Note: the PDK is modified. The flow below ran on IHP SG13G2 with a modified .lib file, in which the cells' delays, pin capacitances and power were randomly rescaled. The results are therefore not those of the original IHP SG13G2. The other PDK files (.lef, .gds, wire RC) are unchanged.

File: config.mk
export PLATFORM = ihp-sg13g2
export DESIGN_NAME = cpu_control_fsm_flat
export DESIGN_NICKNAME = d
export VERILOG_FILES = /design/src/rtl/cpu_control_fsm_if.sv /design/src/rtl/cpu_control_fsm.sv /design/src/flat_wrapper.sv
export SDC_FILE = /design/constraint.sdc
export NUM_CORES = 1
export LEC_CHECK = 0
export ABC_AREA = 0
export BUFFER_PORTS_ARGS = -buffer_cell sg13g2_buf_1
export CAP_MARGIN = 20
export CORE_MARGIN = 22
export CORE_UTILIZATION = 40
export DETAILED_ROUTE_END_ITERATION = 7
export GPL_TIMING_DRIVEN = 0
export LIB_FILES = /design/modified/sg13g2_stdcell_typ_1p20V_25C.lib
export PLACE_DENSITY = 0.69
export SYNTH_ARGS = -nofsm -noshare
export SYNTH_HDL_FRONTEND = slang
export SYNTH_SLANG_ARGS = --single-unit
File: constraint.sdc
create_clock -name clk -period 3.98 [get_ports clk]
set_input_delay 1.194 -clock clk [delete_from_list [all_inputs] [get_ports clk]]
set_output_delay 1.194 -clock clk [all_outputs]
set_load 0.005 [all_outputs]
File: src/rtl/cpu_control_fsm_if.sv
// Unified-memory handshake between the control FSM (master) and the memory (slave).
// The control unit drives the request/address selects; memory answers with ready.
interface cpu_control_fsm_if;
   logic       mem_req;
   logic       mem_we;
   logic [1:0] mem_addr_sel;
   logic       mem_ready;

   modport master (output mem_req, output mem_we, output mem_addr_sel, input mem_ready);
   modport slave  (input mem_req, input mem_we, input mem_addr_sel, output mem_ready);
endinterface

File: src/rtl/cpu_control_fsm.sv
// Multi-cycle control unit for the 32-bit CPU datapath: FETCH/DECODE/EXECUTE/MEMORY/WRITEBACK
// sequencing, memory handshake with wait-state timeout, and all datapath strobes/selects.
module cpu_control_fsm #(
   parameter int MEM_TIMEOUT = 16,
   parameter int CNT_W       = 5
) (
   input  logic                     clk,
   input  logic                     rst,
   cpu_control_fsm_if.master        mem,
   input  logic [2:0]               opcode_i,
   input  logic [4:0]               funct_i,
   input  logic [1:0]               funct2_i,
   input  logic                     pc_op_i,
   input  logic                     zero_i,
   input  logic                     neg_i,
   output logic                     ir_write_o,
   output logic                     pc_write_o,
   output logic [1:0]               pc_src_o,
   output logic                     rb_read1_o,
   output logic                     rb_read2_o,
   output logic                     rb_write_o,
   output logic [1:0]               wb_sel_o,
   output logic [3:0]               alu_op_o,
   output logic                     alu_src_imm_o,
   output logic [1:0]               sp_ctl_o,
   output logic [2:0]               state_o,
   output logic                     halted_o,
   output logic                     bus_error_o,
   output logic                     illegal_o
);
   typedef enum logic [2:0] {
      FETCH     = 3'd0,
      DECODE    = 3'd1,
      EXECUTE   = 3'd2,
      MEMORY    = 3'd3,
      WRITEBACK = 3'd4,
      HALT      = 3'd5
   } state_t;

   localparam logic [2:0] OP_ALU  = 3'b000;
   localparam logic [2:0] OP_LDST = 3'b001;
   localparam logic [2:0] OP_BR   = 3'b010;
   localparam logic [2:0] OP_STK  = 3'b011;
   localparam logic [2:0] OP_MOV  = 3'b100;
   localparam logic [2:0] OP_PC   = 3'b101;
   localparam logic [2:0] OP_SALU = 3'b110;
   localparam logic [2:0] OP_ILL  = 3'b111;

   localparam logic [CNT_W-1:0] CNT_LAST = CNT_W'(MEM_TIMEOUT - 1);

   state_t           state_q, state_d;
   logic [CNT_W-1:0] cnt_q, cnt_d;
   logic [2:0]       opcode_q, opcode_d;
   logic [4:0]       funct_q, funct_d;
   logic [1:0]       funct2_q, funct2_d;
   logic             bus_error_q, bus_error_d;

   logic             mem_req, mem_we;
   logic [1:0]       mem_addr_sel;
   logic             ready;

   assign ready = mem.mem_ready;

   // Branch condition on the latched subtype: always, zero, negative, non-zero.
   function automatic logic br_taken(input logic [1:0] f2, input logic z, input logic n);
      case (f2)
         2'b00:   br_taken = 1'b1;
         2'b01:   br_taken = z;
         2'b10:   br_taken = n;
         default: br_taken = !z;
      endcase
   endfunction

   always_ff @(posedge clk or posedge rst) begin
      if (rst) begin
         state_q     <= FETCH;
         cnt_q       <= '0;
         opcode_q    <= '0;
         funct_q     <= '0;
         funct2_q    <= '0;
         bus_error_q <= 1'b0;
      end else begin
         state_q     <= state_d;
         cnt_q       <= cnt_d;
         opcode_q    <= opcode_d;
         funct_q     <= funct_d;
         funct2_q    <= funct2_d;
         bus_error_q <= bus_error_d;
      end
   end

   always_comb begin
      state_d       = state_q;
      cnt_d         = '0;
      opcode_d      = opcode_q;
      funct_d       = funct_q;
      funct2_d      = funct2_q;
      bus_error_d   = bus_error_q;
      ir_write_o    = 1'b0;
      pc_write_o    = 1'b0;
      pc_src_o      = 2'd0;
      rb_read1_o    = 1'b0;
      rb_read2_o    = 1'b0;
      rb_write_o    = 1'b0;
      wb_sel_o      = 2'd0;
      alu_op_o      = 4'd0;
      alu_src_imm_o = 1'b0;
      sp_ctl_o      = 2'b00;
      halted_o      = 1'b0;
      illegal_o     = 1'b0;
      mem_req       = 1'b0;
      mem_we        = 1'b0;
      mem_addr_sel  = 2'd0;

      // Strobes are forced low for as long as reset is held, not just until the next edge.
      if (!rst) begin
         case (state_q)
            FETCH: begin
               mem_req = 1'b1;
               if (ready) begin
                  ir_write_o = 1'b1;
                  pc_write_o = 1'b1;
                  state_d    = DECODE;
               end
            end
            DECODE: begin
               rb_read1_o = 1'b1;
               rb_read2_o = 1'b1;
               opcode_d   = opcode_i;
               funct_d    = funct_i;
               funct2_d   = funct2_i;
               case (opcode_i)
                  OP_PC:   state_d = pc_op_i ? FETCH : HALT;
                  OP_ILL: begin
                     illegal_o = 1'b1;
                     state_d   = FETCH;
                  end
                  default: state_d = EXECUTE;
               endcase
            end
            EXECUTE: begin
               state_d = FETCH;
               case (opcode_q)
                  OP_ALU: begin
                     alu_op_o      = funct_q[3:0];
                     alu_src_imm_o = funct_q[4];
                     state_d       = WRITEBACK;
                  end
                  OP_LDST: begin
                     alu_src_imm_o = 1'b1;
                     state_d       = MEMORY;
                  end
                  OP_BR: begin
                     if (br_taken(funct2_q, zero_i, neg_i)) begin
                        pc_write_o = 1'b1;
                        pc_src_o   = 2'd1;
                     end
                  end
                  OP_STK: begin
                     // PUSH/CALL pre-decrement SP; POP/RET address the current top.
                     if (!funct2_q[0]) sp_ctl_o = 2'b10;
                     state_d = MEMORY;
                  end
                  OP_MOV:  state_d = WRITEBACK;
                  OP_SALU: begin
                     alu_op_o      = funct_q[3:0];
                     alu_src_imm_o = 1'b1;
                     sp_ctl_o      = 2'b11;
                  end
                  default: state_d = FETCH;
               endcase
            end
            MEMORY: begin
               mem_req      = 1'b1;
               mem_addr_sel = (opcode_q == OP_LDST) ? 2'd1 : 2'd2;
               mem_we       = (opcode_q == OP_LDST) ? funct_q[0] : !funct2_q[0];
               if (ready) begin
                  if (mem_we) begin
                     state_d = FETCH;
                     if (opcode_q == OP_STK && funct2_q == 2'b10) begin
                        pc_write_o = 1'b1;
                        pc_src_o   = 2'd1;
                     end
                  end else if (opcode_q == OP_STK && funct2_q == 2'b11) begin
                     pc_write_o = 1'b1;
                     pc_src_o   = 2'd2;
                     sp_ctl_o   = 2'b01;
                     state_d    = FETCH;
                  end else begin
                     if (opcode_q == OP_STK) sp_ctl_o = 2'b01;
                     state_d = WRITEBACK;
                  end
               end
            end
            WRITEBACK: begin
               rb_write_o = 1'b1;
               case (opcode_q)
                  OP_LDST, OP_STK: wb_sel_o = 2'd1;
                  OP_MOV:          wb_sel_o = 2'd2;
                  default:         wb_sel_o = 2'd0;
               endcase
               state_d = FETCH;
            end
            HALT:    halted_o = 1'b1;
            default: state_d = FETCH;
         endcase

         // A ready arriving on the last allowed cycle completes the access instead of faulting.
         if (mem_req && !ready) begin
            cnt_d = cnt_q + 1'b1;
            if (cnt_q == CNT_LAST) begin
               state_d     = HALT;
               bus_error_d = 1'b1;
            end
         end
      end
   end

   assign mem.mem_req      = mem_req;
   assign mem.mem_we       = mem_we;
   assign mem.mem_addr_sel = mem_addr_sel;
   assign state_o          = state_q;
   assign bus_error_o      = bus_error_q;
endmodule

File: src/flat_wrapper.sv
// flat-port wrapper written by rule: the top's interface ports become plain ports
module cpu_control_fsm_flat 
#(
   parameter int MEM_TIMEOUT = 16,
   parameter int CNT_W       = 5
)
  (clk, rst, opcode_i, funct_i, funct2_i, pc_op_i, zero_i, neg_i, ir_write_o, pc_write_o, pc_src_o, rb_read1_o, rb_read2_o, rb_write_o, wb_sel_o, alu_op_o, alu_src_imm_o, sp_ctl_o, state_o, halted_o, bus_error_o, illegal_o, mem_mem_req, mem_mem_we, mem_mem_addr_sel, mem_mem_ready);
  cpu_control_fsm_if mem_i ();
  input  logic clk;
  input  logic rst;
  input  logic [2:0] opcode_i;
  input  logic [4:0] funct_i;
  input  logic [1:0] funct2_i;
  input  logic pc_op_i;
  input  logic zero_i;
  input  logic neg_i;
  output logic ir_write_o;
  output logic pc_write_o;
  output logic [1:0] pc_src_o;
  output logic rb_read1_o;
  output logic rb_read2_o;
  output logic rb_write_o;
  output logic [1:0] wb_sel_o;
  output logic [3:0] alu_op_o;
  output logic alu_src_imm_o;
  output logic [1:0] sp_ctl_o;
  output logic [2:0] state_o;
  output logic halted_o;
  output logic bus_error_o;
  output logic illegal_o;
  output wire logic [$bits(mem_i.mem_req)-1:0] mem_mem_req;
  output wire logic [$bits(mem_i.mem_we)-1:0] mem_mem_we;
  output wire logic [$bits(mem_i.mem_addr_sel)-1:0] mem_mem_addr_sel;
  input wire logic [$bits(mem_i.mem_ready)-1:0] mem_mem_ready;
  assign mem_mem_req = mem_i.mem_req;
  assign mem_mem_we = mem_i.mem_we;
  assign mem_mem_addr_sel = mem_i.mem_addr_sel;
  assign mem_i.mem_ready = mem_mem_ready;
  cpu_control_fsm #(.MEM_TIMEOUT(MEM_TIMEOUT), .CNT_W(CNT_W)) u_core (.clk(clk), .rst(rst), .mem(mem_i), .opcode_i(opcode_i), .funct_i(funct_i), .funct2_i(funct2_i), .pc_op_i(pc_op_i), .zero_i(zero_i), .neg_i(neg_i), .ir_write_o(ir_write_o), .pc_write_o(pc_write_o), .pc_src_o(pc_src_o), .rb_read1_o(rb_read1_o), .rb_read2_o(rb_read2_o), .rb_write_o(rb_write_o), .wb_sel_o(wb_sel_o), .alu_op_o(alu_op_o), .alu_src_imm_o(alu_src_imm_o), .sp_ctl_o(sp_ctl_o), .state_o(state_o), .halted_o(halted_o), .bus_error_o(bus_error_o), .illegal_o(illegal_o));
endmodule
File: ihp-sg13g2_excerpts/config.mk
# From ihp-sg13g2/config.mk (excerpt)
# A value set with ?= is a default, which the design's own settings replace.
export DONT_USE_CELLS += \
sg13g2_lgcp_1 \
sg13g2_sighold \
sg13g2_slgcp_1 \
sg13g2_dfrbp_2
export MIN_ROUTING_LAYER    ?= Metal2
export MAX_ROUTING_LAYER    ?= Metal5
File: ihp-sg13g2_excerpts/tech.lef
# From ihp-sg13g2/lef/sg13g2_tech.lef (excerpt)
LAYER Metal1
  TYPE ROUTING ;
  DIRECTION HORIZONTAL ;
  PITCH 0.42 ;
  WIDTH 0.16 ;
END Metal1
LAYER Metal2
  TYPE ROUTING ;
  DIRECTION VERTICAL ;
  PITCH 0.48 ;
  WIDTH 0.20 ;
END Metal2
LAYER Metal3
  TYPE ROUTING ;
  DIRECTION HORIZONTAL ;
  PITCH 0.42 ;
  WIDTH 0.20 ;
END Metal3
LAYER Metal4
  TYPE ROUTING ;
  DIRECTION VERTICAL ;
  PITCH 0.48 ;
  WIDTH 0.20 ;
END Metal4
LAYER Metal5
  TYPE ROUTING ;
  DIRECTION HORIZONTAL ;
  PITCH 0.42 ;
  WIDTH 0.20 ;
END Metal5
# From ihp-sg13g2/lef/sg13g2_stdcell.lef (excerpt)
SITE CoreSite
  CLASS CORE ;
  SIZE 0.48 BY 3.78 ;
END CoreSite
File: ihp-sg13g2_excerpts/setRC.tcl
# From ihp-sg13g2/setRC.tcl (excerpt)
# Resistance in kohm and capacitance in pF, per um of wire. Final timing uses extracted values instead.
set_layer_rc -layer Metal2 -resistance 2.53519E-03 -capacitance 1.69121E-04
set_layer_rc -layer Metal3 -resistance 1.54329E-03 -capacitance 1.82832E-04
set_layer_rc -layer Metal4 -resistance 6.31424E-04 -capacitance 1.66454E-04
set_layer_rc -layer Metal5 -resistance 6.84051E-04 -capacitance 8.57431E-05
set_wire_rc -signal -resistance 2.07259E-03 -capacitance 1.73072E-04
set_wire_rc -clock -resistance 2.48603E-03 -capacitance 1.44812E-04
File: ihp-sg13g2_excerpts/modified/cells.lib
/* modified .lib (not the original values) */
/* An excerpt, not the whole library; the values are the modified ones that the flow read. Cells:
   for some kinds of gate, the type with the most total area after synthesis of run 1. Some cells of
   the worst setup path after layout of run 1 are included. Delay tables are given for some arcs of
   that path, cut to the rows and columns near its slews and loads. The other tables are samples,
   cut to their first index points. Other cells, attributes and tables are omitted. */
/* /design/modified/sg13g2_stdcell_typ_1p20V_25C.lib (modified) */
library (sg13g2_stdcell_typ_1p20V_25C) {
  delay_model : table_lookup;
  capacitive_load_unit (1,pf);
  leakage_power_unit : "1pW";
  time_unit : "1ns";
  voltage_unit : "1V";
  nom_voltage : 1.2;
  power_lut_template (POWER_7x7ds1) {
    variable_1 : input_transition_time;
    variable_2 : total_output_net_capacitance;
  }
  lu_table_template (TIMING_DELAY_7x7ds1) {
    variable_1 : input_net_transition;
    variable_2 : total_output_net_capacitance;
  }
  power_lut_template (passive_POWER_7x1ds1) {
    variable_1 : input_transition_time;
  }
  cell (sg13g2_a22oi_1) {
    area : 10.8486;
    cell_leakage_power : 52.7687;
    pin (Y) {
      direction : "output";
      function : "!((A1*A2)+(B1*B2))";
      timing () {
        related_pin : "A1";
        timing_sense : negative_unate;
        timing_type : combinational;
        cell_rise (TIMING_DELAY_7x7ds1) {
          index_1 ("0.0186, 0.0966, 0.174");
          index_2 ("0.001, 0.0234, 0.039");
          values ( \
            "0.0529938, 0.181839, 0.270226", \
            "0.0803874, 0.214479, 0.303232", \
            "0.0966775, 0.241647, 0.331194" \
          );
        }
      }
    }
    pin (A1) {
      direction : "input";
      capacitance : 0.00347604;
      rise_capacitance : 0.00345024;
      fall_capacitance : 0.00350185;
    }
    pin (A2) {
      direction : "input";
      capacitance : 0.00346717;
      rise_capacitance : 0.00352471;
      fall_capacitance : 0.00340965;
    }
    pin (B1) {
      direction : "input";
      capacitance : 0.00340241;
      rise_capacitance : 0.00355606;
      fall_capacitance : 0.00324878;
    }
    pin (B2) {
      direction : "input";
      capacitance : 0.00337724;
      rise_capacitance : 0.00344824;
      fall_capacitance : 0.00330624;
    }
  }
  cell (sg13g2_and2_1) {
    area : 9.072;
    cell_leakage_power : 52.2918;
    pin (X) {
      direction : "output";
      function : "(A*B)";
      timing () {
        related_pin : "B";
        timing_sense : positive_unate;
        timing_type : combinational;
        cell_rise (TIMING_DELAY_7x7ds1) {
          index_1 ("0.0186, 0.0966, 0.174");
          index_2 ("0.001, 0.0234, 0.039");
          values ( \
            "0.0651952, 0.12853, 0.168633", \
            "0.0936394, 0.157701, 0.197855", \
            "0.113031, 0.178195, 0.218402" \
          );
        }
      }
    }
    pin (A) {
      direction : "input";
      capacitance : 0.00368671;
      rise_capacitance : 0.00368934;
      fall_capacitance : 0.00368407;
    }
    pin (B) {
      direction : "input";
      capacitance : 0.00367737;
      rise_capacitance : 0.00375477;
      fall_capacitance : 0.00359997;
    }
  }
  cell (sg13g2_buf_1) {
    area : 7.2576;
    pin (X) {
      direction : "output";
      function : "A";
      timing () {
        related_pin : "A";
        timing_sense : positive_unate;
        timing_type : combinational;
        cell_rise (TIMING_DELAY_7x7ds1) {
          index_1 ("0.0186, 0.0966, 0.174, 0.3294");
          index_2 ("0.001, 0.0234, 0.039, 0.0648");
          values ( \
            "0.0452278, 0.104937, 0.144591, 0.210045", \
            "0.0755066, 0.135797, 0.175516, 0.240868", \
            "0.0944471, 0.155409, 0.195052, 0.260514", \
            "0.120946, 0.184461, 0.224029, 0.289195" \
          );
        }
        cell_fall (TIMING_DELAY_7x7ds1) {
          index_1 ("0.0186, 0.0966");
          index_2 ("0.0234, 0.039, 0.0648");
          values ( \
            "0.0981808, 0.129924, 0.182153", \
            "0.129344, 0.161147, 0.213418" \
          );
        }
      }
    }
    pin (A) {
      direction : "input";
      capacitance : 0.00251236;
      rise_capacitance : 0.00254493;
      fall_capacitance : 0.0024798;
    }
  }
  cell (sg13g2_buf_2) {
    area : 9.072;
    pin (X) {
      direction : "output";
      function : "A";
      timing () {
        related_pin : "A";
        timing_sense : positive_unate;
        timing_type : combinational;
        cell_fall (TIMING_DELAY_7x7ds1) {
          index_1 ("0.0966, 0.174");
          index_2 ("0.001, 0.0468");
          values ( \
            "0.0885691, 0.145736", \
            "0.110276, 0.169175" \
          );
        }
      }
    }
    pin (A) {
      direction : "input";
      capacitance : 0.00290738;
      rise_capacitance : 0.00295593;
      fall_capacitance : 0.00285883;
    }
  }
  cell (sg13g2_buf_4) {
    area : 14.5152;
    cell_leakage_power : 128.195;
    pin (X) {
      direction : "output";
      function : "A";
    }
    pin (A) {
      direction : "input";
      capacitance : 0.00410939;
      rise_capacitance : 0.00428371;
      fall_capacitance : 0.00393507;
    }
  }
  cell (sg13g2_dfrbpq_1) {
    area : 48.9888;
    cell_leakage_power : 245.048;
    pin (Q) {
      direction : "output";
      function : "IQ";
      timing () {
        related_pin : "CLK";
        timing_sense : non_unate;
        timing_type : rising_edge;
        cell_rise (TIMING_DELAY_7x7ds1) {
          index_1 ("0.0186, 0.0966, 0.174");
          index_2 ("0.001, 0.0234, 0.039");
          values ( \
            "0.217274, 0.307963, 0.368172", \
            "0.269497, 0.360986, 0.421356", \
            "0.305177, 0.396498, 0.456853" \
          );
        }
      }
    }
    pin (CLK) {
      direction : "input";
      capacitance : 0.00337901;
      rise_capacitance : 0.00362261;
      fall_capacitance : 0.00309481;
      internal_power () {
        rise_power (passive_POWER_7x1ds1) {
          index_1 ("0.0186, 0.0966, 0.174");
          values ( \
            "0.0134771, 0.0130058, 0.013038" \
          );
        }
      }
    }
    pin (D) {
      direction : "input";
      capacitance : 0.00173194;
      rise_capacitance : 0.00171963;
      fall_capacitance : 0.00174426;
    }
    pin (RESET_B) {
      direction : "input";
      capacitance : 0.00620573;
      rise_capacitance : 0.00621784;
      fall_capacitance : 0.00619562;
    }
    ff (IQ,IQN) {
      clear : "RESET_B'";
      clocked_on : "CLK";
      next_state : "D";
    }
  }
  cell (sg13g2_inv_1) {
    area : 5.4432;
    cell_leakage_power : 23.9412;
    pin (Y) {
      direction : "output";
      function : "!(A)";
      timing () {
        related_pin : "A";
        timing_sense : negative_unate;
        timing_type : combinational;
        cell_rise (TIMING_DELAY_7x7ds1) {
          index_1 ("0.0966, 0.174");
          index_2 ("0.001, 0.0234, 0.039");
          values ( \
            "0.0438167, 0.140117, 0.189576", \
            "0.0544052, 0.177133, 0.232361" \
          );
        }
      }
    }
    pin (A) {
      direction : "input";
      capacitance : 0.00344094;
      rise_capacitance : 0.00350304;
      fall_capacitance : 0.00337885;
    }
  }
  cell (sg13g2_mux2_1) {
    area : 18.144;
    cell_leakage_power : 96.0722;
    pin (X) {
      direction : "output";
      function : "(!S*A0)+(S*A1)";
      timing () {
        related_pin : "A0";
        timing_sense : positive_unate;
        timing_type : combinational;
        cell_rise (TIMING_DELAY_7x7ds1) {
          index_1 ("0.0186, 0.0966");
          index_2 ("0.001, 0.0234, 0.039");
          values ( \
            "0.120532, 0.228273, 0.295996", \
            "0.174713, 0.282962, 0.350832" \
          );
        }
      }
      internal_power () {
        related_pin : "S";
        rise_power (POWER_7x7ds1) {
          index_1 ("0.0186, 0.0966, 0.174");
          index_2 ("0.001, 0.0234");
          values ( \
            "0.00989368, 0.0103085", \
            "0.00979412, 0.0101879", \
            "0.00976011, 0.0100768" \
          );
        }
      }
    }
    pin (A0) {
      direction : "input";
      capacitance : 0.00311422;
      rise_capacitance : 0.00316177;
      fall_capacitance : 0.00306665;
    }
    pin (A1) {
      direction : "input";
      capacitance : 0.00323076;
      rise_capacitance : 0.00327813;
      fall_capacitance : 0.0031834;
    }
    pin (S) {
      direction : "input";
      capacitance : 0.00565635;
      rise_capacitance : 0.00570818;
      fall_capacitance : 0.00560451;
    }
  }
  cell (sg13g2_nand2_1) {
    area : 7.2576;
    cell_leakage_power : 33.3107;
    pin (Y) {
      direction : "output";
      function : "!(A*B)";
    }
    pin (A) {
      direction : "input";
      capacitance : 0.00378057;
      rise_capacitance : 0.00383521;
      fall_capacitance : 0.00372593;
    }
    pin (B) {
      direction : "input";
      capacitance : 0.00390134;
      rise_capacitance : 0.0040558;
      fall_capacitance : 0.00374686;
    }
  }
  cell (sg13g2_nand4_1) {
    area : 10.8864;
    pin (Y) {
      direction : "output";
      function : "!(A*B*C*D)";
      timing () {
        related_pin : "B";
        timing_sense : negative_unate;
        timing_type : combinational;
        cell_fall (TIMING_DELAY_7x7ds1) {
          index_1 ("0.174, 0.3294");
          index_2 ("0.001, 0.0234");
          values ( \
            "0.157129, 0.423769", \
            "0.193348, 0.498886" \
          );
        }
      }
    }
    pin (A) {
      direction : "input";
      capacitance : 0.00376105;
      rise_capacitance : 0.00380224;
      fall_capacitance : 0.00371985;
    }
    pin (B) {
      direction : "input";
      capacitance : 0.00394355;
      rise_capacitance : 0.00407014;
      fall_capacitance : 0.00381693;
    }
    pin (C) {
      direction : "input";
      capacitance : 0.00396808;
      rise_capacitance : 0.00411133;
      fall_capacitance : 0.00382483;
    }
    pin (D) {
      direction : "input";
      capacitance : 0.00392914;
      rise_capacitance : 0.00408886;
      fall_capacitance : 0.00376942;
    }
  }
  cell (sg13g2_nor2_1) {
    area : 7.2576;
    cell_leakage_power : 58.8757;
    pin (Y) {
      direction : "output";
      function : "!(A+B)";
      internal_power () {
        related_pin : "B";
        rise_power (POWER_7x7ds1) {
          index_1 ("0.0186, 0.0966, 0.174");
          index_2 ("0.001, 0.0234");
          values ( \
            "0.00311319, 0.00369548", \
            "0.00299693, 0.00334247", \
            "0.00321169, 0.00331164" \
          );
        }
      }
    }
    pin (A) {
      direction : "input";
      capacitance : 0.00294946;
      rise_capacitance : 0.00292181;
      fall_capacitance : 0.0029771;
    }
    pin (B) {
      direction : "input";
      capacitance : 0.00283149;
      rise_capacitance : 0.00290299;
      fall_capacitance : 0.00275998;
    }
  }
  cell (sg13g2_nor3_2) {
    area : 16.3296;
    pin (Y) {
      direction : "output";
      function : "!(A+B+C)";
      timing () {
        related_pin : "C";
        timing_sense : negative_unate;
        timing_type : combinational;
        cell_rise (TIMING_DELAY_7x7ds1) {
          index_1 ("0.0186, 0.0966, 0.174");
          index_2 ("0.001, 0.0468");
          values ( \
            "0.0810213, 0.44367", \
            "0.121673, 0.494968", \
            "0.146634, 0.548534" \
          );
        }
      }
    }
    pin (A) {
      direction : "input";
      capacitance : 0.0055869;
      rise_capacitance : 0.00552309;
      fall_capacitance : 0.00565071;
    }
    pin (B) {
      direction : "input";
      capacitance : 0.00557925;
      rise_capacitance : 0.00557765;
      fall_capacitance : 0.00558084;
    }
    pin (C) {
      direction : "input";
      capacitance : 0.00540469;
      rise_capacitance : 0.00557086;
      fall_capacitance : 0.00523852;
    }
  }
  cell (sg13g2_o21ai_1) {
    area : 9.072;
    cell_leakage_power : 51.9224;
    pin (Y) {
      direction : "output";
      function : "!((A1+A2)*B1)";
      timing () {
        related_pin : "A1";
        timing_sense : negative_unate;
        timing_type : combinational;
        cell_rise (TIMING_DELAY_7x7ds1) {
          index_1 ("0.0186, 0.0966");
          index_2 ("0.001, 0.0234");
          values ( \
            "0.0695152, 0.232572", \
            "0.0991622, 0.266273" \
          );
        }
      }
    }
    pin (A1) {
      direction : "input";
      capacitance : 0.00455159;
      rise_capacitance : 0.00467664;
      fall_capacitance : 0.00442654;
    }
    pin (A2) {
      direction : "input";
      capacitance : 0.00450981;
      rise_capacitance : 0.00476218;
      fall_capacitance : 0.00425744;
    }
    pin (B1) {
      direction : "input";
      capacitance : 0.004333;
      rise_capacitance : 0.00445449;
      fall_capacitance : 0.00421151;
    }
  }
  cell (sg13g2_or2_1) {
    area : 9.072;
    cell_leakage_power : 62.0433;
    pin (X) {
      direction : "output";
      function : "(A+B)";
      timing () {
        related_pin : "A";
        timing_sense : positive_unate;
        timing_type : combinational;
        cell_rise (TIMING_DELAY_7x7ds1) {
          index_1 ("0.0186, 0.0966");
          index_2 ("0.001, 0.0234");
          values ( \
            "0.0749677, 0.162714", \
            "0.124395, 0.212837" \
          );
        }
      }
    }
    pin (A) {
      direction : "input";
      capacitance : 0.00239469;
      rise_capacitance : 0.00238552;
      fall_capacitance : 0.00240384;
    }
    pin (B) {
      direction : "input";
      capacitance : 0.00222821;
      rise_capacitance : 0.00227849;
      fall_capacitance : 0.00217791;
    }
  }
  cell (sg13g2_xor2_1) {
    area : 14.5152;
    cell_leakage_power : 123.827;
    pin (X) {
      direction : "output";
      function : "(A^B)";
      timing () {
        related_pin : "A";
        timing_sense : non_unate;
        timing_type : combinational;
        cell_rise (TIMING_DELAY_7x7ds1) {
          index_1 ("0.0186, 0.0966, 0.174");
          index_2 ("0.001, 0.0234");
          values ( \
            "0.085153, 0.276467", \
            "0.126642, 0.324462", \
            "0.152032, 0.364864" \
          );
        }
      }
    }
    pin (A) {
      direction : "input";
      capacitance : 0.00620489;
      rise_capacitance : 0.00627874;
      fall_capacitance : 0.00613103;
    }
    pin (B) {
      direction : "input";
      capacitance : 0.00554646;
      rise_capacitance : 0.00563411;
      fall_capacitance : 0.00545881;
    }
  }
}
(results with the modified .lib)
**Use of the excerpt's cells after synthesis of run 1**

Instances and area:

| cell type | count | total area (µm²) |
|---|---|---|
| dfrbpq_1 | 19 | 930.8 |
| mux2_1 | 9 | 163.3 |
| nor2_1 | 16 | 116.1 |
| o21ai_1 | 7 | 63.5 |
| inv_1 | 11 | 59.9 |
| xor2_1 | 4 | 58.1 |
| a22oi_1 | 5 | 54.2 |
| nand2_1 | 7 | 50.8 |
| and2_1 | 5 | 45.4 |
| buf_4 | 3 | 43.5 |
| nand4_1 | 4 | 43.5 |
| or2_1 | 3 | 27.2 |
| buf_1 | 3 | 21.8 |
| nor3_2 | 1 | 16.3 |
| types not in the excerpt (14) | 40 | 431.8 |
| total | 137 | 2126.3 |

**Cell delays on the worst setup path of the routed design of run 1**

Loads are pin plus wire capacitance. Wire resistance can move a delay away from a plain table lookup.

- Path type: input-to-output
- Input arrival: 1.1940 ns

Arcs:

| cell type | pins | edges | input wire delay (ns) | slew at the input (ns) | fanout | load (pF) | arc delay (ns) | arrival at the output (ns) |
|---|---|---|---|---|---|---|---|---|
| buf_4 | A to X | fall to fall | 0.0000 | 0.0001 | 3 | 0.0148 | 0.0574 | 1.2514 |
| buf_1 | A to X | fall to fall | 0.0001 | 0.0229 | 8 | 0.0385 | 0.1304 | 1.3820 |
| inv_1 | A to Y | fall to rise | 0.0002 | 0.1129 | 1 | 0.0034 | 0.0572 | 1.4393 |
| buf_1 | A to X | rise to rise | 0.0000 | 0.0439 | 6 | 0.0492 | 0.1793 | 1.6186 |
| buf_1 | A to X | rise to rise | 0.0006 | 0.1865 | 8 | 0.0620 | 0.2549 | 1.8741 |
| nand4_1 | B to Y | rise to fall | 0.0002 | 0.2333 | 1 | 0.0063 | 0.2380 | 2.1123 |
| buf_2 | A to X | fall to fall | 0.0001 | 0.1721 | 3 | 0.0184 | 0.1320 | 2.2443 |
| nor3_2 | C to Y | fall to rise | 0.0003 | 0.0405 | 1 | 0.0045 | 0.1201 | 2.3647 |
| buf_2 | A to X | rise to rise | 0.0000 | 0.1329 | 4 | 0.0231 | 0.1268 | 2.4915 |
| and2_1 | B to X | rise to rise | 0.0005 | 0.0544 | 1 | 0.0042 | 0.0874 | 2.5795 |
| buf_1 | A to X | rise to rise | 0.0000 | 0.0296 | 1 | 0.0116 | 0.0778 | 2.6574 |

- Arrival: 2.6576 ns
- Data required time: 2.7860 ns
- Slack: 0.1284 ns

(results with the modified .lib)
==> results_dict.tcl, run 1 <==
set metrics [dict create \
    reg2reg_to "u_core.funct2_q[1]" \
    grt.total_usage_pct 5.024 \
    yosys_register_bits 19 \
    crit_path_max_fanout 8 \
    numClockSinks 19 \
    r2r_setup_slack_ns 2.33 \
    startpoint_type "input pin" \
    synth_nets 153 \
    dp_hpwl_mm 3.897 \
    wl_metal2_mm 2.516 \
    cts_tree "built" \
    yosysSeqAreaShare_pct 43.78 \
    period_share_pct 96.77 \
    path_class "in -> out" \
    vias 1152 \
    diodes 0 \
    crit_arrival_ns 2.66 \
    place_area_sq_um 2482 \
    finalHoldViolCount 0 \
    holdCritPathClass "reg -> reg" \
    tightest_slew_ns 0.4040 \
    ir_worst_vdd_v 0.001497 \
    htree_num_levels 2 \
    drive_above_1_share_pct 8.763 \
    yosysTopAreaCell "dfrbpq_1" \
    r2r_cells 6 \
    die_w_um 116.9 \
    drc 0 \
    fin_area_sq_um 2578 \
    std_cell_rows 19 \
    slew_violations 0 \
    max_slew_margin_pct 83.89 \
    yosysTopAreaCellShare_pct 43.78 \
    first_global_vias 1176 \
    final_nets 211 \
    grt_antenna_before_repair 0 \
    ys_types 28 \
    fin_ws_ns 0.1284 \
    syn_avg_cell_area_sq_um 15.52 \
    worstSetupStartpoint "rst" \
    die_h_um 116.9 \
    finalSetupViolCount 0 \
    power_density_nw_per_um2 315.4 \
    clockBufferDepth 2 \
    io_buffers 39 \
    cp.required_ns 2.79 \
    outcome "complete, no violations" \
    drtIter0Drc 81 \
    grt-ovfl-total 0 \
    gp_congestion 0.5636 \
    syn_inst 137 \
    grt_max_degree 9 \
    drt-total-wl_mm 4.729 \
    post-route-min-period_ns 3.852 \
    start_util_pct 40.85 \
    fin_worst_skew_ns 0.001600 \
    n_tap_cell 0 \
    wl_metal3_mm 2.109 \
    leakagePower_nw 64.73 \
    routed.top_layer "Metal4" \
    numCtsBuffers 5 \
    cts.clk_slew.worst_paths_ns 0.04 \
    syn2layout_area_growth_pct 21.25 \
    syn_area_sq_um 2126 \
    root_buffer "buf_4" \
    core-area_sq_um 5206 \
    r2r-start "u_core.state_o[2]" \
    wl_per_cell_um 24.38 \
    ant_nets 0 \
    fmax_mhz 259.6 \
    io_pins 42 \
    synth_warnings 1 \
    ys_top_cells_by_area "dfrbpq_1 (44%), mux2_1 (7.7%), nor2_1 (5.5%), nor3_1 (3.4%), o21ai_1 (3.0%)" \
    cts_hold_buffers 0 \
    grt_pass1_wl_mm 7.560 \
    rsz0062_at_grt "false" \
    drv_cap 0 \
    end_kind "output port" \
    drv_fanout 0 \
    die_area_sq_um 13670 \
    dpl_worst_slack_ns -0.08464 \
    via_per_inst 5.938 \
    insertion_delay_ns 0.17 \
    metal4_length_um 102 \
    drtPass1Iterations 4 \
    endpoint "alu_op_o[3]" \
]
[flip-flops by register name, indices dropped and copies added, names as in the netlist]
name / flops
u_core.cnt_q: 5
u_core.funct_q: 5
u_core.opcode_q: 3
u_core.state_o: 3
u_core.funct2_q: 2
u_core.bus_error_o: 1
[critical path, cell delays in order]
cell     delay, ns
buf_4         0.06
buf_1         0.13
inv_1         0.06
buf_1         0.18
buf_1         0.25
nand4_1       0.24
buf_2         0.13
nor3_2        0.12
buf_2         0.13
and2_1        0.09
buf_1         0.08
[worst min-delay path by stage]
stage / startpoint / to / slack, ns / cells after the start
global placement: u_core.bus_error_o / u_core.bus_error_o / 0.42 / 1
CTS: u_core.bus_error_o / u_core.bus_error_o / 0.45 / 1
global route: u_core.bus_error_o / u_core.bus_error_o / 0.47 / 1
detailed placement: u_core.bus_error_o / u_core.bus_error_o / 0.43 / 1
floorplan: u_core.bus_error_o / u_core.bus_error_o / 0.42 / 1
finish: u_core.bus_error_o / u_core.bus_error_o / 0.45 / 1
[cells by family after synthesis]
logic type / count (synthesis) / synth area share (%)
xor gates and xnor gates: 5 / 3.413
muxes: 9 / 7.680
DFF: 19 / 43.78
AOI/OAI and AO/OA: 19 / 9.036
and+or+nand+nor: 68 / 30.21
buffers and inverters: 17 / 5.888
[cell type report]
cell class,instances,area [sq um]
Buffer,6,65.32
Multi-Input combinational cell,101,1071
Clock inverter,1,5.443
Inverter,11,59.88
Clock buffer,5,72.58
Sequential cell,19,930.8
Timing Repair Buffer,51,373.8
Fill cell,329,2627
[synthesized netlist by cell type]
cell type  count
or2_1          3
a221oi_1       2
mux2_1         9
a21oi_1        5
inv_1         11
and2_1         5
nand2b_2       2
and4_1         1
nand4_1        4
nand2_2        1
xnor2_1        1
nor3_1         8
xor2_1         4
nor2_1        16
dfrbpq_1      19
o21ai_1        7
nor4_1         4
nand2b_1       5
a22oi_1        5
nand2_1        7
buf_1          3
nand3_1        2
buf_4          3
nor2b_1        4
nor3_2         1
nor4_2         1
nor2b_2        2
and3_1         2
[power breakdown]
| group | switching (mW) | internal [mW] |
|---|---|---|
| Clock | 0.0448 | 0.0510 |
| Combinational | 0.132 | 0.125 |
| Sequential | 0.0413 | 0.419 |
[stage by stage]
step                utilization (%)  hold WS (ns)  power, mW  TNS, ns  instances
floorplan                         -        0.4198     0.6454        0        137
global placement              46.29        0.4243     0.7022  -0.8140        176
detailed placement            47.68        0.4333     0.7198  -0.2953        186
CTS                           49.36        0.4465     0.8177        0        193
global route                  49.53        0.4707     0.8610        0        194
finish                        49.53        0.4455     0.8132        0        194
[layout by cell type, fill, tap and decap left out]
cell,synthesis,routed
buf_1,3,52
dfrbpq_1,19,19
nor2_1,16,16
inv_1,11,12
mux2_1,9,9
buf_4,3,8
nor3_1,8,8
nand2_1,7,7
o21ai_1,7,7
and2_1,5,5
nand2b_1,5,5
a21oi_1,5,5
a22oi_1,5,5
nand4_1,4,4
xor2_1,4,4
nor2b_1,4,4
nor4_1,4,4
or2_1,3,3
nor2b_2,2,2
nand3_1,2,2
nand2b_2,2,2
and3_1,2,2
a221oi_1,2,2
buf_2,0,2
nand2_2,1,1
nor3_2,1,1
and4_1,1,1
nor4_2,1,1
xnor2_1,1,1
[routing by layer]
| layer | track usage (%) | up-vias |
|---|---|---|
| Metal4 | 0 | 0 |
| Metal3 | 7.964 | 22 |
| Metal5 | 0 | - |
| Metal2 | 12.73 | 531 |
| Metal1 | - | 599 |
[timing repair]
item                       in CTS  in global routing
resized for setup               0                  0
setup buffers                   1                  1
setup endpoints to repair       4                  4
pin swaps                       1                  1
cloned                          0                  0
No activity file was read; power rests on OpenSTA's default activity.
==> run 2, diff against run 1 <==
Settings changed: CTS_CLUSTER_DIAMETER set to 100, CTS_CLUSTER_SIZE set to 6, SETUP_SLACK_MARGIN set to 0.2.
(results with the modified .lib)
==> run 2 against run 1 <==
  * Clock power about the same
  * Critical path type unchanged
  * Flip-flop and latch count unchanged
  * Global-route usage about the same
==> results_dict.tcl, run 2 (synthesized netlist as in run 1, its figures left out) <==
set metrics [dict create \
    outcome "complete, no violations" \
    die_area_sq_um 13670 \
    die_h_um 116.9 \
    htree_num_levels 2 \
    final_nets 211 \
    finalCoreUtilization_pct 49.77 \
    wl_per_cell_um 24.47 \
    worst_path_max_delay_cell "nor3_1" \
    fin_cells 194 \
    start_util_pct 40.85 \
    ir_worst_vdd_v 0.001794 \
    p_comb_share_pct 31.7 \
    end_kind "output port" \
    diodes 0 \
    r2r_cells 6 \
    rsz0062_at_grt "false" \
    slew_violations 0 \
    path_class "in -> out" \
    fin_area_sq_um 2591 \
    drtPass1Iterations 4 \
    fin_ws_ns 0.3537 \
    dp_hpwl_mm 3.897 \
    via_per_inst 6.036 \
    drc 0 \
    cts_tree "built" \
    startpoint_type "input pin" \
    holdCritPathClass "reg -> reg" \
    numCtsBuffers 5 \
    r2r_setup_slack_ns 2.37 \
    cts_hold_buffers 0 \
    root_buffer "buf_4" \
    hold-worst-slack_ns 0.4455 \
    grt_antenna_before_repair 0 \
    tightest_slew_ns 0.4041 \
    fin_worst_skew_ns 0.001624 \
    drt-total-wl_mm 4.748 \
    fmax_mhz 275.8 \
    dpl.cell_count 186 \
    hp-start "u_core.bus_error_o" \
    dpl_worst_slack_ns -0.08464 \
    grt.total_usage_pct 5.061 \
    crit_path_max_fanout 8 \
    drv_fanout 0 \
    pwr-share-clk_pct 11.8 \
    io_buffers 39 \
    power_density_nw_per_um2 314.1 \
    die_w_um 116.9 \
    power_mw 0.8139 \
    grt-ovfl-total 0 \
    n_tap_cell 0 \
    post-route-min-period_ns 3.626 \
    place_area_sq_um 2482 \
    top_regs "u_core.cnt_q: 5 flops, u_core.funct_q: 5 flops" \
    numClockSinks 19 \
    cts.clk_slew.worst_paths_ns 0.04 \
    reg2reg_to "u_core.funct2_q[1]" \
    io_pins 42 \
    r2r-start "u_core.state_o[1]" \
    hold_depth 1 \
    grt_pass1_wl_mm 7.617 \
    crit_arrival_ns 2.43 \
    mostFrequentLayoutCell "buf_1" \
    ant_nets 0 \
    final_cell_mix "buf_1 (50), dfrbpq_1 (19), nor2_1 (15), inv_1 (12)" \
    cp.required_ns 2.79 \
    drive_above_1_share_pct 10.31 \
    std_cell_rows 19 \
    drv_cap 0 \
    vias 1171 \
    max_slew_margin_pct 83.88 \
    switchingPower_mw 0.2182 \
    grt_max_degree 9 \
    insertion_delay_ns 0.17 \
    drtIter0Drc 68 \
    leakagePower_nw 64.62 \
    gp_congestion 0.5636 \
    finalHoldViolCount 0 \
    syn2layout_area_growth_pct 21.84 \
    core-area_sq_um 5206 \
    clockBufferDepth 2 \
    finalSetupViolCount 0 \
    period_share_pct 91.11 \
    whs_endpoint "u_core.bus_error_o" \
    worstPathCellList "buf_4 -> buf_1 -> nor2_2 -> nand2_2 -> buf_4 -> buf_1 -> nor3_1 -> buf_1" \
    p_seq_share_pct 56.6 \
    first_global_vias 1174 \
    max_stage_delay_ns 0.23 \
    p_int_mw 0.5957 \
    crit_path_frequent_cell "buf_1" \
    fin_setup_tns_ns 0 \
    netSwitchingFraction_pct 26.81 \
]
## run 2: layout make-up
| class | count | area, sq um |
|---|---|---|
| fillers | 329 | 2615 |
| multi-input cells | 101 | 1074 |
| flip-flops and latches | 19 | 930.8 |
| repair buffers | 51 | 382.8 |
| clock buffers | 5 | 72.58 |
| plain buffers | 6 | 65.32 |
| inverters | 11 | 59.88 |
| clock inverters | 1 | 5.443 |
## run 2: worst max-delay path by stage
stage / from / end / slack (ns) / cells past startpoint
final: rst / illegal_o / 0.35 / 8
after global routing: rst / illegal_o / 0.22 / 8
after CTS: rst / illegal_o / 0.24 / 8
after detailed placement: rst / alu_op_o[3] / -0.08 / 9
after global placement: rst / alu_op_o[2] / -0.20 / 6
after floorplan: rst / alu_op_o[0] / 0.24 / 5
## run 2: metal layers
layer / vias up / wire length (um) / global-route usage [%]
Metal3: 33 / 2109 / 7.886
Metal5: - / 0 / 0
Metal2: 539 / 2477 / 13.01
Metal4: 0 / 160 / 0
Metal1: 599 / - / -
## run 2: worst max-delay path, delay by kind of cell
| family | cells | cell delay, ns |
|---|---|---|
| simple gates | 3 | 0.65 |
| buf+inv | 5 | 0.59 |
## run 2: timing repair
action                                  in CTS  in global routing
endpoints found under the setup margin       5                  5
resized for setup                            1                  3
setup buffers                                2                  0
pin swaps                                    2                  0
gates cloned                                 0                  0
endpoints found under the hold margin        0                  0
## run 2: power by group through the flow
stage	Clock, mW	Sequential, mW	Combinational [mW]
finish	0.0958	0.460	0.258
detailed placement	0	0.465	0.255
global route	0.107	0.469	0.287
floorplan	0	0.459	0.186
global placement	0	0.472	0.230
CTS	0.0999	0.463	0.256
==> run 3, diff against run 2 <==
Clock period 3.98 ns to 3.8 ns, I/O delays scaled along.
(results with the modified .lib)
==> run 3 against run 2 <==
  * Non-clock buffer count rose by 2
  * Flip-flop and latch count did not move
  * Worst setup slack got worse by 0.039 ns
  * Sequential power rose by 5.0%
  * Via count fell by 5.2%
  * Critical path depth rose by 3
  * Die area did not move
  * Power rose by 5.0%
  * Cell area rose by 0.56%
  * Clock power rose by 5%
  * Clock-buffer cell count did not move
  * Register-to-register slack got worse by 0.22 ns
  * Critical path type unchanged
==> results_dict.tcl, run 3 (synthesized netlist as in run 1, its figures left out) <==
set metrics [dict create \
    outcome "complete, no violations" \
    die_h_um 116.9 \
    insertion_delay_ns 0.17 \
    start_util_pct 40.85 \
    r2r-start "u_core.state_o[1]" \
    startpoint_type "input pin" \
    first_global_vias 1163 \
    htree_num_levels 2 \
    p_int_mw 0.6246 \
    leakagePower_nw 65.13 \
    numClockSinks 19 \
    max_slew_margin_pct 84.63 \
    finalSetupViolCount 0 \
    pwr-share-clk_pct 11.9 \
    grt.busiest_layer "Metal2" \
    dpl_worst_slack_ns -0.2186 \
    cts.clk_slew.worst_paths_ns 0.04 \
    use_metal4_pct 0 \
    drc 0 \
    rsz0062_at_grt "false" \
    mostFrequentLayoutCell "buf_1" \
    cp.required_ns 2.66 \
    final_nets 213 \
    fin_cells 196 \
    use_metal2_pct 12.94 \
    core-area_sq_um 5206 \
    drv_fanout 0 \
    grt_antenna_before_repair 0 \
    ir_worst_vdd_v 0.002007 \
    top_regs "u_core.cnt_q: 5 flops, u_core.funct_q: 5 flops" \
    fmax_mhz 286.9 \
    gp_congestion 0.5525 \
    diodes 0 \
    clockBufferDepth 2 \
    switchingPower_mw 0.2297 \
    netSwitchingFraction_pct 26.88 \
    grt-ovfl-total 0 \
    syn2layout_area_growth_pct 22.53 \
    worstSetupStartpoint "rst" \
    hp-start "u_core.bus_error_o" \
    tightest_slew_ns 0.3855 \
    finalHoldViolCount 0 \
    grt.total_usage_pct 4.949 \
    vias 1110 \
    fin_setup_tns_ns 0 \
    drv_cap 0 \
    crit_path_max_fanout 8 \
    p_seq_share_pct 56.6 \
    via_per_inst 5.663 \
    crit_arrival_ns 2.35 \
    dpl.cell_count 186 \
    io_buffers 39 \
    drtPass1Iterations 4 \
    grt_pass1_wl_mm 7.538 \
    p_comb_share_pct 31.6 \
    dp_hpwl_mm 3.810 \
    path_class "in -> out" \
    root_buffer "buf_4" \
    io_pins 42 \
    drtIter0Drc 114 \
    period_share_pct 91.73 \
    slew_violations 0 \
    ant_nets 0 \
    post-route-min-period_ns 3.486 \
    fin_ws_ns 0.3144 \
    n_tap_cell 0 \
    gr-usage-metal3_pct 7.549 \
    power_density_nw_per_um2 327.9 \
    drt-total-wl_mm 4.696 \
    final_cell_mix "buf_1 (53), dfrbpq_1 (19), nor2_1 (15), inv_1 (11)" \
    numCtsBuffers 5 \
    fin_worst_skew_ns 0.003792 \
    die_w_um 116.9 \
    die_area_sq_um 13670 \
    finalCoreUtilization_pct 50.05 \
    cts_tree "built" \
    grt_max_degree 9 \
    drive_above_1_share_pct 10.20 \
    wl_per_cell_um 23.96 \
    std_cell_rows 19 \
    hold-worst-slack_ns 0.4336 \
    end_kind "output port" \
    holdCritPathClass "reg -> reg" \
]
## run 3: worst max-delay path: stages
cell and delay, ns:
buf_4 0.06, buf_1 0.15, inv_2 0.05, buf_2 0.12, buf_4 0.15, nand4_1 0.15
buf_1 0.11, nor3_2 0.12, buf_2 0.12, and2_1 0.09, buf_1 0.08
## run 3: what timing repair did
action                     in CTS  in global routing
setup buffers                   3                  1
pin swaps                       2                  0
gates resized for setup         2                  2
setup endpoints to repair       7                  7
hold buffers                    0                  0
## run 3: layout make-up
class,count,area (sq um)
Buffer,6,65.32
Clock buffer,5,72.58
Clock inverter,1,5.443
Fill cell,322,2600
Inverter,11,61.69
Multi-Input combinational cell,101,1074
Sequential cell,19,930.8
Timing Repair Buffer,53,395.5
## run 3: power by group through the flow
stage | registers [mW] | clock network [mW] | logic (mW)
after global routing | 0.491 | 0.115 | 0.297
after CTS | 0.484 | 0.106 | 0.267
final | 0.483 | 0.101 | 0.270
after global placement | 0.495 | 0 | 0.241
after detailed placement | 0.487 | 0 | 0.266
after floorplan | 0.481 | 0 | 0.195
## run 3: routing by layer
metal	wire, um	up-vias
Metal3	2065	10
Metal2	2583	493
Metal1	-	607
Metal5	0	-
Metal4	47	0
## run 3: final timing paths
path | end | slack [ns] | cells after the start
worst max-delay path | alu_op_o[0] | 0.31 | 11
worst min register to register | u_core.bus_error_o | 0.43 | 1
worst max register to register | u_core.bus_error_o | 2.15 | 6
worst min-delay path | u_core.bus_error_o | 0.43 | 1
max in group asynchronous | u_core.funct_q[2] | 1.97 | 5
min in group asynchronous | u_core.opcode_q[0] | 1.52 | 4
## run 3: metrics by stage
stage | total power [mW] | instance area [sq um]
after floorplan | 0.6760 | 2128
after global placement | 0.7355 | 2411
after detailed placement | 0.7526 | 2484
after CTS | 0.8577 | 2591
after global routing | 0.9032 | 2605
final | 0.8544 | 2605
